## config.mk

```make
export PLATFORM = ihp-sg13g2
export DESIGN_NAME = alu_pipe_flat
export DESIGN_NICKNAME = d
export VERILOG_FILES = /design/src/rtl/alu_pipe_if.sv /design/src/rtl/alu_pipe.sv /design/src/flat_wrapper.sv
export SDC_FILE = /design/constraint.sdc
export NUM_CORES = 1
export LEC_CHECK = 0
export ABC_AREA = 1
export BUFFER_PORTS_ARGS = -buffer_cell sg13g2_buf_2
export CORE_MARGIN = 25
export CORE_UTILIZATION = 54
export CTS_CLUSTER_SIZE = 7
export DETAILED_ROUTE_END_ITERATION = 8
export PLACE_DENSITY = 0.83
export SLEW_MARGIN = 10
export SYNTH_ARGS = -nofsm -noshare
export SYNTH_HDL_FRONTEND = slang
export SYNTH_SLANG_ARGS = --single-unit
```

## constraint.sdc

```tcl
create_clock -name clk -period 1.83 [get_ports clk]
set_input_delay 0.366 -clock clk [delete_from_list [all_inputs] [get_ports clk]]
set_output_delay 0.366 -clock clk [all_outputs]
set_load 0.005 [all_outputs]
```

## src/rtl/alu_pipe_if.sv

```systemverilog
// Handshaked operand/result bundle for alu_pipe: valid/ready operand port,
// valid/ready result port with flags, and the sticky-overflow controls.
interface alu_pipe_if #(
  parameter int WIDTH = 8
);
  logic             in_valid;
  logic             in_ready;
  logic [WIDTH-1:0] a;
  logic [WIDTH-1:0] b;
  logic [3:0]       op;

  logic             out_valid;
  logic             out_ready;
  logic [WIDTH-1:0] res;
  logic             car;
  logic             of;
  logic             zero;
  logic             neg;
  logic             err;

  logic             clr_sticky;
  logic             sticky_of;

  // Front end / display side: offers operands, takes results.
  modport master (
    output in_valid, a, b, op, out_ready, clr_sticky,
    input  in_ready, out_valid, res, car, of, zero, neg, err, sticky_of
  );

  // ALU side.
  modport slave (
    input  in_valid, a, b, op, out_ready, clr_sticky,
    output in_ready, out_valid, res, car, of, zero, neg, err, sticky_of
  );
endinterface

```

## src/rtl/alu_pipe.sv

```systemverilog
// Handshaked ALU: eight single-cycle ops plus an iterative unsigned shift-add
// multiply, with a held result register and a sticky overflow flag.
module alu_pipe #(
  parameter int WIDTH = 8,
  parameter int CNTW  = $clog2(WIDTH) + 1
) (
  input logic       clk,
  input logic       rst_n,
  alu_pipe_if.slave bus
);

  localparam logic [3:0] OP_ADD  = 4'd0;
  localparam logic [3:0] OP_SUB  = 4'd1;
  localparam logic [3:0] OP_NOT  = 4'd2;
  localparam logic [3:0] OP_AND  = 4'd3;
  localparam logic [3:0] OP_OR   = 4'd4;
  localparam logic [3:0] OP_XOR  = 4'd5;
  localparam logic [3:0] OP_SLT  = 4'd6;
  localparam logic [3:0] OP_EQ   = 4'd7;
  localparam logic [3:0] OP_MULU = 4'd8;

  localparam logic [0:0] S_IDLE = 1'b0;
  localparam logic [0:0] S_MUL  = 1'b1;

  logic [0:0]         state;

  logic [2*WIDTH-1:0] mcand;
  logic [2*WIDTH-1:0] acc;
  logic [2*WIDTH-1:0] acc_nxt;
  logic [WIDTH-1:0]   mplier;
  logic [CNTW-1:0]    cnt;

  logic               out_valid_q;
  logic [WIDTH-1:0]   res_q;
  logic               car_q;
  logic               of_q;
  logic               zero_q;
  logic               neg_q;
  logic               err_q;
  logic               sticky_q;

  logic               accept;
  logic               deliver;
  logic               start_mul;
  logic               mul_done;
  logic               load;

  logic [WIDTH:0]     sum;
  logic [WIDTH:0]     diff;
  logic               slt;

  logic [WIDTH-1:0]   sc_res;
  logic               sc_car;
  logic               sc_of;
  logic               sc_err;

  logic [WIDTH-1:0]   nxt_res;
  logic               nxt_car;
  logic               nxt_of;
  logic               nxt_err;

  // Ready only looks at our own state, never at in_valid, so no comb loop
  // can form through the producer.
  assign bus.in_ready = (state == S_IDLE) && (!out_valid_q || bus.out_ready);

  assign accept    = bus.in_valid && bus.in_ready;
  assign deliver   = out_valid_q && bus.out_ready;
  assign start_mul = accept && (bus.op == OP_MULU);
  assign mul_done  = (state == S_MUL) && (cnt == CNTW'(WIDTH - 1));
  assign load      = mul_done || (accept && !start_mul);

  assign acc_nxt = acc + (mplier[0] ? mcand : '0);

  assign sum  = {1'b0, bus.a} + {1'b0, bus.b};
  assign diff = {1'b0, bus.a} + {1'b0, ~bus.b} + (WIDTH+1)'(1);
  assign slt  = $signed(bus.a) < $signed(bus.b);

  always_comb begin
    // NOTE: every output of this block gets a default first so that no op
    // code path can leave one unassigned and infer a latch.
    sc_res = '0;
    sc_car = 1'b0;
    sc_of  = 1'b0;
    sc_err = 1'b0;
    case (bus.op)
      OP_ADD: begin
        sc_res = sum[WIDTH-1:0];
        sc_car = sum[WIDTH];
        sc_of  = (bus.a[WIDTH-1] == bus.b[WIDTH-1]) &&
                 (sum[WIDTH-1] != bus.a[WIDTH-1]);
      end
      OP_SUB: begin
        sc_res = diff[WIDTH-1:0];
        sc_car = diff[WIDTH];
        sc_of  = (bus.a[WIDTH-1] != bus.b[WIDTH-1]) &&
                 (diff[WIDTH-1] != bus.a[WIDTH-1]);
      end
      OP_NOT:  sc_res = ~bus.a;
      OP_AND:  sc_res = bus.a & bus.b;
      OP_OR:   sc_res = bus.a | bus.b;
      OP_XOR:  sc_res = bus.a ^ bus.b;
      OP_SLT:  sc_res = {{(WIDTH-1){1'b0}}, slt};
      OP_EQ:   sc_res = {{(WIDTH-1){1'b0}}, (bus.a == bus.b)};
      OP_MULU: sc_res = '0;
      default: sc_err = 1'b1;
    endcase
  end

  // A finishing multiply and a single-cycle accept are mutually exclusive:
  // in_ready is low for the whole of S_MUL.
  assign nxt_res = mul_done ? acc_nxt[WIDTH-1:0] : sc_res;
  assign nxt_of  = mul_done ? |acc_nxt[2*WIDTH-1:WIDTH] : sc_of;
  assign nxt_car = mul_done ? 1'b0 : sc_car;
  assign nxt_err = mul_done ? 1'b0 : sc_err;

  always_ff @(posedge clk or negedge rst_n) begin
    // NOTE: multiplier datapath and counter are reset along with the FSM so
    // an aborted multiply leaves nothing behind to complete later.
    if (!rst_n) begin
      state  <= S_IDLE;
      mcand  <= '0;
      acc    <= '0;
      mplier <= '0;
      cnt    <= '0;
    end else begin
      // NOTE: non-blocking assignments throughout sequential logic so every
      // register samples the pre-edge values of its neighbours.
      case (state)
        S_IDLE: begin
          if (start_mul) begin
            state  <= S_MUL;
            mcand  <= {{WIDTH{1'b0}}, bus.a};
            mplier <= bus.b;
            acc    <= '0;
            cnt    <= '0;
          end
        end
        S_MUL: begin
          acc    <= acc_nxt;
          mcand  <= mcand << 1;
          mplier <= mplier >> 1;
          cnt    <= cnt + CNTW'(1);
          if (mul_done) state <= S_IDLE;
        end
        default: state <= S_IDLE;
      endcase
    end
  end

  always_ff @(posedge clk or negedge rst_n) begin
    if (!rst_n) begin
      out_valid_q <= 1'b0;
      res_q       <= '0;
      car_q       <= 1'b0;
      of_q        <= 1'b0;
      zero_q      <= 1'b0;
      neg_q       <= 1'b0;
      err_q       <= 1'b0;
    end else if (load) begin
      out_valid_q <= 1'b1;
      res_q       <= nxt_res;
      car_q       <= nxt_car;
      of_q        <= nxt_of;
      zero_q      <= (nxt_res == '0);
      neg_q       <= nxt_res[WIDTH-1];
      err_q       <= nxt_err;
    end else if (deliver) begin
      out_valid_q <= 1'b0;
    end
  end

  // Setting wins over a same-edge clear so no overflow event is ever lost.
  always_ff @(posedge clk or negedge rst_n) begin
    if (!rst_n) begin
      sticky_q <= 1'b0;
    end else if (load && nxt_of) begin
      sticky_q <= 1'b1;
    end else if (bus.clr_sticky) begin
      sticky_q <= 1'b0;
    end
  end

  assign bus.out_valid = out_valid_q;
  assign bus.res       = res_q;
  assign bus.car       = car_q;
  assign bus.of        = of_q;
  assign bus.zero      = zero_q;
  assign bus.neg       = neg_q;
  assign bus.err       = err_q;
  assign bus.sticky_of = sticky_q;

endmodule

```

## src/flat_wrapper.sv

```systemverilog
// flat-port wrapper written by rule: the top's interface ports become plain ports
module alu_pipe_flat 
#(
  parameter int WIDTH = 8,
  parameter int CNTW  = $clog2(WIDTH) + 1
)
  (clk, rst_n, bus_in_valid, bus_a, bus_b, bus_op, bus_out_ready, bus_clr_sticky, bus_in_ready, bus_out_valid, bus_res, bus_car, bus_of, bus_zero, bus_neg, bus_err, bus_sticky_of);
  alu_pipe_if #(.WIDTH(WIDTH)) bus_i ();
  input logic clk;
  input logic rst_n;
  input wire logic [$bits(bus_i.in_valid)-1:0] bus_in_valid;
  input wire logic [$bits(bus_i.a)-1:0] bus_a;
  input wire logic [$bits(bus_i.b)-1:0] bus_b;
  input wire logic [$bits(bus_i.op)-1:0] bus_op;
  input wire logic [$bits(bus_i.out_ready)-1:0] bus_out_ready;
  input wire logic [$bits(bus_i.clr_sticky)-1:0] bus_clr_sticky;
  output wire logic [$bits(bus_i.in_ready)-1:0] bus_in_ready;
  output wire logic [$bits(bus_i.out_valid)-1:0] bus_out_valid;
  output wire logic [$bits(bus_i.res)-1:0] bus_res;
  output wire logic [$bits(bus_i.car)-1:0] bus_car;
  output wire logic [$bits(bus_i.of)-1:0] bus_of;
  output wire logic [$bits(bus_i.zero)-1:0] bus_zero;
  output wire logic [$bits(bus_i.neg)-1:0] bus_neg;
  output wire logic [$bits(bus_i.err)-1:0] bus_err;
  output wire logic [$bits(bus_i.sticky_of)-1:0] bus_sticky_of;
  assign bus_i.in_valid = bus_in_valid;
  assign bus_i.a = bus_a;
  assign bus_i.b = bus_b;
  assign bus_i.op = bus_op;
  assign bus_i.out_ready = bus_out_ready;
  assign bus_i.clr_sticky = bus_clr_sticky;
  assign bus_in_ready = bus_i.in_ready;
  assign bus_out_valid = bus_i.out_valid;
  assign bus_res = bus_i.res;
  assign bus_car = bus_i.car;
  assign bus_of = bus_i.of;
  assign bus_zero = bus_i.zero;
  assign bus_neg = bus_i.neg;
  assign bus_err = bus_i.err;
  assign bus_sticky_of = bus_i.sticky_of;
  alu_pipe #(.WIDTH(WIDTH), .CNTW(CNTW)) u_core (.clk(clk), .rst_n(rst_n), .bus(bus_i));
endmodule
```

==> results of run 1 <==
-- per-stage QoR --
stage / area (sq um) / utilization (%) / hold slack, ns / cells / setup TNS (ns)
after floorplan: 7190 / - / 0.268 / 567 / -0.0102
after global placement: 8350 / 64.2 / 0.278 / 718 / -0.695
after detailed placement: 8350 / 64.2 / 0.282 / 718 / -1.62
after CTS: 8920 / 68.6 / 0.215 / 755 / -0.0854
after global routing: 9080 / 69.8 / 0.214 / 764 / -2.19
final: 9080 / 69.8 / 0.232 / 764 / -0.707
-- final cells by class --
| cell class | count | area [sq um] |
|---|---|---|
| fill | 656 | 3930 |
| multi-input combinational | 401 | 3720 |
| sequential | 59 | 2900 |
| timing repair buffer | 191 | 1540 |
| inverter | 91 | 501 |
| clock buffer | 17 | 392 |
| clock inverter | 5 | 27.2 |
-- kinds of logic (layout without fill, tap and decap cells) --
logic type,count (synthesis),after routing,share of synthesized area [%]
and+or+nand+nor,264,264,30.8
AOI/OAI and AO/OA,120,120,16.6
buffers and inverters,107,304,8.93
DFF,59,59,40.2
xor gates and xnor gates,16,16,3.23
muxes,1,1,0.252
-- critical path: cells and delay by family (launching register included) --
kind / cells / cell delay (ns)
xor+xnor: 1 / 0.10
compound gates: 1 / 0.20
simple gates: 19 / 1.38
flops: 1 / 0.19
-- layout by cell type (no fill, tap or decap), drive strengths merged --
master	n
buf	208
nand2	115
inv	96
o21ai	64
nor2	62
dfrbpq	59
nand3	33
a21oi	32
nand2b	19
a221oi	15
nor3	15
nor2b	10
xnor2	9
a22oi	9
xor2	7
nand4	5
nor4	2
and2	2
mux2	1
and3	1
-- power by group --
part / internal (W) / switching, W
combinational: 0.00111 / 0.00156
clock: 0.000666 / 0.000379
sequential: 0.00252 / 0.000198
total: 0.00430 / 0.00214
-- worst max-delay path by stage --
stage	end	startpoint	slack (ns)	cells past startpoint
detailed placement	u_core.bus.zero$_DFFE_PN0P_	bus_b[1]	-0.27	21
CTS	u_core.bus.of$_DFFE_PN0P_	u_core.mplier[0]$_DFFE_PN0P_	-0.04	20
global route	u_core.bus.of$_DFFE_PN0P_	u_core.acc[0]$_DFFE_PN0P_	-0.41	21
finish	u_core.bus.of$_DFFE_PN0P_	u_core.acc[0]$_DFFE_PN0P_	-0.18	21
global placement	u_core.bus.zero$_DFFE_PN0P_	bus_a[1]	-0.15	22
floorplan	u_core.bus.zero$_DFFE_PN0P_	bus_a[1]	-0.01	21
-- metal layers --
metal,track usage (%),vias up,wire (um)
Metal3,11.9,297,6450
Metal2,23.3,2075,9070
Metal1,-,2289,-
Metal4,0.472,0,1550
Metal5,0,-,0
-- repair_timing --
item                       in CTS  in global routing
setup endpoints to repair       4                 11
hold endpoints to repair        0                  0
pin swaps                       6                 16
setup buffers                  15                 13
resized for setup               8                 14
-- Yosys cell counts (2+ instances only) --
cell type   n  area (sq um)
nor3_1     14           127
a221oi_1   15           218
inv_2       3          21.8
o21ai_1    64           581
and2_1      2          18.1
a21oi_1    31           281
nand3_1    33           299
nor2b_1    10          90.7
xnor2_1     9           131
xor2_1      7           102
dfrbpq_1   59          2890
nand2b_1   18           163
inv_1      88           479
a22oi_1     9          97.6
buf_1      13          94.3
nand2_2    30           327
nand2_1    85           617
nor2_1     61           443
nand4_1     5          54.4
nor4_1      2          21.8
-- sequential cells by signal, summed over array words and instances (netlist names) --
| signal | flops |
|---|---|
| u_core.cnt | 4 |
| u_core.bus.of | 1 |
| u_core.bus.out_valid | 1 |
| u_core.bus.err | 1 |
| u_core.bus.sticky_of | 1 |
| u_core.bus.neg | 1 |
| u_core.mplier | 8 |
| u_core.bus.zero | 1 |
| u_core.mcand | 16 |
| u_core.state | 1 |
| u_core.bus.car | 1 |
| u_core.acc | 16 |
| u_core.bus.res | 7 |
==> impl_summary.txt, run 1 <==
----------------------------------------------------
[Worst setup path]
  Slowest stage delay, CP ... 0.20 ns
  R2R setup slack ... -0.18 ns
  Startpoint kind of the worst setup timing path ... flop
  Signal arrival time at the worst endpoint ... 2.23 ns
  Worst path most repeated cell ... nand2_2
  Crit path kind ... flop to flop
  Length in cells of the worst reg-to-reg path ... 21
  Worst-path fanout max ... 2
  CP Cell Sequence ... nand3_1 -> o21ai_1 -> nand2_2 -> nand2_2 -> nand2_2 -> nand2_2 -> nand2_2 -> nand3_1 -> nand3_1 -> nand2_2 -> nand3_1 -> nand2_2 -> nand2_2 -> xnor2_1 -> nand3_1 -> nor2_2 -> nand2_2 -> nor2_2 -> nand2_2 -> nand2_2 -> nand2_2
  Worst endpoint required time ... 2.05 ns
  Master of the slowest instance on the critical path ... o21ai_1
  Crit path capture type ... flop
  Capture point of the worst reg-to-reg path ... u_core.bus.of$_DFFE_PN0P_
  Reg2Reg Launch Point ... u_core.acc[0]$_DFFE_PN0P_

[Timing]
  Slew @ Worst Pin ... 0.363 ns
  Min setup slack post-route ... -0.182 ns
  Unrepaired setup endpoints after global routing ... yes
  Worst max-slew margin expressed relative to the limit ... 85.5%
  Min Tclk post-route ... 2.01 ns
  Final worst-path cycle share ... 110%
  Final hold violations ... 0
  Number of max-fanout violations in the final report ... 1
  Peak clock frequency supported by timing ... 497 MHz
  Final setup violating endpoints ... 7
  Worst clock skew ... 0.00508 ns
  Number of pins exceeding their max-slew limit in the final report ... 0

[Finish]
  Layout-stage area growth over the synthesis result ... 26.2%
  Number of antenna diodes ... 0
  Fraction of layout instances using a drive strength above 1 ... 15.7%
  Number of nets in the finished design ... 786

[Placement]
  Place WS ... -0.273 ns
  Routability congestion estimate ... 0.514
  Post-DP HPWL ... 13000 um
  Number of buffers inserted by port buffering ... 40

[GRT]
  GRT Overall Usage ... 8.57%
  Remaining Overflow, GRT ... 0
  Number of global-route vias before repair ... 4422
  Largest net degree at the start of global routing ... 17
  First-pass GRT wire length ... 26900 um
  Number of antenna violations at the first check in global routing ... 0

[Synthesis]
  Flop and latch count out of synthesis ... 59
  Distinct cell type count of the synthesized netlist ... 29
  Register area share after synthesis ... 40.2%
  Synthesis warning total ... 1
  Cell area after technology mapping ... 0.00719 sq mm
  Number of nets produced by synthesis ... 592
  Syn Inst Count ... 567
  Mapped Avg Cell Area ... 12.7 sq um
  Commonest register cell after synthesis ... dfrbpq_1

[Detailed routing]
  Antenna-violating nets left ... 0
  Vias ... 4661
  Detailed router's first-iteration violation count ... 370
  Router iterations before antenna repair ... 5
  Final wirelength ... 17100 um
  Drc violations ... 0
  Via density ... 6.10
  Wire length per cell ... 22.3 um

[Outcome]
  Violated checks ... max-fanout violations, negative setup slack
  Status ... finished, violations left

[Worst hold path]
  End point of the most critical hold path ... u_core.bus.out_valid$_DFFE_PN0P_
  Classification of the worst-slack hold path ... primary input to flop
  Hold path startpoint ... bus_out_ready
  Cell count of the worst hold path ... 3

[Clock tree]
  Number of buffers inserted during clock tree synthesis ... 17
  TritonCTS clock tree ... done
  Hold_buf cts ... 0
  Clock Pin Slew Worst Setup and Hold Paths ... 0.03 ns
  Clock tree root buffer cell ... buf_4
  Clock insertion delay at the later pin of the skew report ... 0.33 ns
  Maximum level of the CTS H-tree ... 4
  Maximum buffer depth of the clock tree ... 2
  Clock Sinks ... 59

[Die]
  FP Rows ... 30
  Ports placed on the boundary ... 41
  Total Die Area ... 0.0274 sq mm
  Height of the die ... 165 um
  Tapcells ... 0
  Die width ... 165 um
  Std-Cell Core Area ... 0.0130 sq mm
  Initial Util ... 55.3%

[Pwr]
  IR drop worst, VDD ... 8880 uV
  Pwr Density ... 709 mW/mm^2
  LEAKAGE ... 299 nW
  Total Power Consumption ... 0.00644 W

[Run]
  Max-cap viol count ... 0

----------------------------------------------------
Power figures use the tool's default switching activity.
==> inputs of run 2 (changes only) <==
--- a/config.mk
+++ b/config.mk
@@ -9,3 +9,3 @@
 export BUFFER_PORTS_ARGS = -buffer_cell sg13g2_buf_2
-export CORE_MARGIN = 25
+export CORE_MARGIN = 18
 export CORE_UTILIZATION = 54
==> constraint.sdc (replaced) <==
create_clock -name clk -period 1.83 [get_ports clk]
set_input_delay 0.0915 -clock clk [delete_from_list [all_inputs] [get_ports clk]]
set_output_delay 0.0915 -clock clk [all_outputs]
set_load 0.005 [all_outputs]
==> run 2 against run 1 <==
  * Flip-flop and latch count stayed put
  * Hold slack lost 0.16 ns
  * Global-route usage increased by 0.75 points
  * Sequential power barely moved
  * Critical path type unchanged
  * Setup slack improved by 0.032 ns
  * Largest power group unchanged
  * Largest cell class unchanged
  * Cell count decreased by 6.0%
  * Clock-buffer cell count stayed put
  * The run still ends with max-fanout violations, negative setup slack unresolved
  * Clock power is essentially flat
  * Die area fell by 16%
==> impl_summary.txt, run 2 (synthesized netlist as in run 1, its figures left out) <==
----------------------------------------------------
[Run]
  Max-cap viol count ... 0 (unchanged)

[Finish]
  Final non-filler cell total ... 718 (-6.0%)
  Most common library cell in the layout ignoring fill and taps ... inv_1
  Number of nets in the finished design ... 740 (-5.9%)
  Biggest registers after layout ... u_core.acc x16, u_core.mcand x16, u_core.mplier x8
  Fillers ... 642 (-2.1%)
  Number of antenna diodes ... 0 (unchanged)
  Layout-stage area growth over the synthesis result ... 22.4%
  Most used cells in the layout excluding fill and tap cells ... 92 x inv_1, 83 x buf_1, 82 x nand2_1, 64 x o21ai_1, 59 x nor2_1
  Fraction of layout instances using a drive strength above 1 ... 15.2% (-0.53 points)

[Pwr]
  Pwr Density ... 721 mW/mm^2 (+1.6%)
  Internal Power ... 0.00423 W (-1.5%)
  Comb pwr share ... 40.8% (-0.7 points)
  Clock share of power ... 16.4% (+0.2 points)
  Switching power ... 0.00211 W (-1.4%)
  Sequential group share of total power ... 42.8% (+0.5 points)
  LEAKAGE ... 317 nW (+6.3%)
  Net Sw Frac ... 33.2% (+0.040 points)
  Total Power Consumption ... 0.00634 W (-1.5%)
  IR drop worst, VDD ... 9880 uV (+11%)

[Placement]
  Post-DP HPWL ... 11900 um (-8.7%)
  Total instance count after detailed placement ... 653 (-9.1%)
  Routability congestion estimate ... 0.497 (-3.2%)
  Number of buffers inserted by port buffering ... 40 (unchanged)

[Timing]
  Final setup violating endpoints ... 5 (-2)
  Number of max-fanout violations in the final report ... 1 (unchanged)
  Unrepaired setup endpoints after global routing ... yes
  Final hold violations ... 0 (unchanged)
  Post-route worst hold slack ... 0.0732 ns (-0.159 ns)
  Number of pins exceeding their max-slew limit in the final report ... 0 (unchanged)
  Min setup slack post-route ... -0.150 ns (+0.0322 ns)
  Min Tclk post-route ... 1.98 ns (-0.0322 ns)
  Slew @ Worst Pin ... 0.411 ns (+0.0482 ns)
  Worst clock skew ... 0.00544 ns (+0.000362 ns)
  Final worst-path cycle share ... 108% (-1.8 points)
  Worst max-slew margin expressed relative to the limit ... 83.6% (-1.9 points)
  Peak clock frequency supported by timing ... 505 MHz (+1.6%)

[Clock tree]
  Maximum buffer depth of the clock tree ... 2 (unchanged)
  Number of buffers inserted during clock tree synthesis ... 17 (unchanged)
  Clock Pin Slew Worst Setup and Hold Paths ... 0.03 ns (about the same)
  TritonCTS clock tree ... done
  Clock Sinks ... 59 (unchanged)
  Maximum level of the CTS H-tree ... 4 (unchanged)
  Clock insertion delay at the later pin of the skew report ... 0.33 ns (about the same)
  Clock tree root buffer cell ... buf_4

[Worst setup path]
  Length in cells of the worst reg-to-reg path ... 23 (+9.5%)
  Signal arrival time at the worst endpoint ... 2.19 ns (-0.04 ns)
  Crit path capture type ... flop
  Capture point of the worst reg-to-reg path ... u_core.bus.sticky_of$_DFFE_PN0P_
  Startpoint kind of the worst setup timing path ... flop
  Timing endpoint of the critical path ... u_core.bus.sticky_of$_DFFE_PN0P_
  Crit path kind ... flop to flop
  Reg2Reg Launch Point ... u_core.mplier[0]$_DFFE_PN0P_
  R2R setup slack ... -0.15 ns (+0.03 ns)
  Worst endpoint required time ... 2.04 ns (about the same)
  Worst-path fanout max ... 7 (+5)
  Worst setup path start ... u_core.mplier[0]$_DFFE_PN0P_

[GRT]
  Largest net degree at the start of global routing ... 17 (unchanged)
  Number of global-route vias before repair ... 4020 (-9.1%)
  First-pass GRT wire length ... 25200 um (-6.2%)
  Remaining Overflow, GRT ... 0 (unchanged)
  GRT Overall Usage ... 9.32% (+0.75 points)
  Number of antenna violations at the first check in global routing ... 0 (unchanged)

[Die]
  Height of the die ... 151 um (-8.5%)
  Ports placed on the boundary ... 41 (unchanged)
  Initial Util ... 55.3% (unchanged)
  Die width ... 151 um (-8.5%)
  Total Die Area ... 0.0229 sq mm (-16%)
  FP Rows ... 30 (unchanged)
  Tapcells ... 0 (unchanged)
  Std-Cell Core Area ... 0.0130 sq mm (unchanged)

[Detailed routing]
  Router iterations before antenna repair ... 4 (-1)
  Via density ... 6.03 (-1.2%)
  Metal3 wirelength from detailed routing ... 6140 um (-4.8%)
  Metal4 wire length ... 993 um (-36%)
  Drc violations ... 0 (unchanged)
  Metal2 wire length ... 8460 um (-6.8%)
  Antenna-violating nets left ... 0 (unchanged)
  Wire length per cell ... 21.8 um (-2.4%)
  Vias ... 4327 (-7.2%)
  Final wirelength ... 15700 um (-8.3%)
  Detailed router's first-iteration violation count ... 325 (-12%)

[Worst hold path]
  Classification of the worst-slack hold path ... primary input to flop
  Hold path startpoint ... bus_b[1]

[Outcome]
  Violated checks ... max-fanout violations, negative setup slack
  Status ... finished, violations left

----------------------------------------------------
[run 2: layout make-up]
| type | count | area (sq um) | share of cell area [%] |
|---|---|---|---|
| sequential | 59 | 2890 | 32.9 |
| clock buffer | 17 | 392 | 4.45 |
| timing repair buffer | 145 | 1290 | 14.7 |
| multi-input combinational | 401 | 3700 | 42.0 |
| clock inverter | 5 | 27.2 | 0.309 |
| inverter | 91 | 503 | 5.71 |
[run 2: power by group through the flow]
| stage | logic, W | registers, W | clock network (W) |
|---|---|---|---|
| final | 0.00259 | 0.00272 | 0.00104 |
| after floorplan | 0.00160 | 0.00267 | 0 |
| after global placement | 0.00218 | 0.00271 | 0 |
| after CTS | 0.00244 | 0.00272 | 0.00105 |
| after detailed placement | 0.00228 | 0.00273 | 0 |
| after global routing | 0.00286 | 0.00276 | 0.00111 |
[run 2: per-layer routing]
metal,share of wire [%],GRT usage [%]
Metal5,0.42,0
Metal2,54,25.5
Metal3,39,13.1
Metal4,6.3,0.316
[run 2: through the flow]
step                      cell area (sq um)  utilization [%]  setup TNS, ns  setup WS [ns]
final                                  8800             67.7         -0.446         -0.150
after global routing                   8800             67.7          -1.15         -0.261
after CTS                              8700             66.9         -0.203        -0.0653
after detailed placement               7870             60.5         -0.434         -0.137
after global placement                 7870             60.5        -0.0332        -0.0332
after floorplan                        7190                -              0         0.0205
[run 2: worst max-delay path, cell delays in order, from the launching register on]
cell      delay (ns)
dfrbpq_2        0.22
nand3_1         0.14
o21ai_1         0.17
nand2_2         0.07
nand2_2         0.04
nand2_2         0.05
nand2_2         0.04
nand2_2         0.06
nand3_1         0.07
nand3_1         0.12
nand2_2         0.05
nand3_1         0.10
nand2_2         0.07
nand3_1         0.11
nand2_2         0.07
nand2b_2        0.05
nand2_2         0.04
nand2_2         0.04
nand2_2         0.04
nand2_2         0.07
nor2_2          0.07
nand2_2         0.06
nand2_2         0.05
nand2_2         0.04
[run 2: repair_timing]
action | 4_1_cts | 5_1_grt
hold buffers | 17 | 0
pin swaps | 6 | 11
resized for setup | 2 | 9
endpoints found under the hold margin | 19 | 0
setup endpoints to repair | 4 | 9
setup buffers | 17 | 9
[run 2: how the worst min path moves through the flow]
stage / to / slack, ns / cells past startpoint
2_1_floorplan: u_core.acc[0]$_DFFE_PN0P_ / 0.19 / 0
6_report: u_core.mplier[1]$_DFFE_PN0P_ / 0.07 / 4
5_1_grt: u_core.bus.err$_DFFE_PN0P_ / 0.05 / 4
3_3_place_gp: u_core.mcand[9]$_DFFE_PN0P_ / 0.28 / 2
4_1_cts: u_core.bus.err$_DFFE_PN0P_ / 0.06 / 4
3_5_place_dp: u_core.acc[6]$_DFFE_PN0P_ / 0.28 / 2
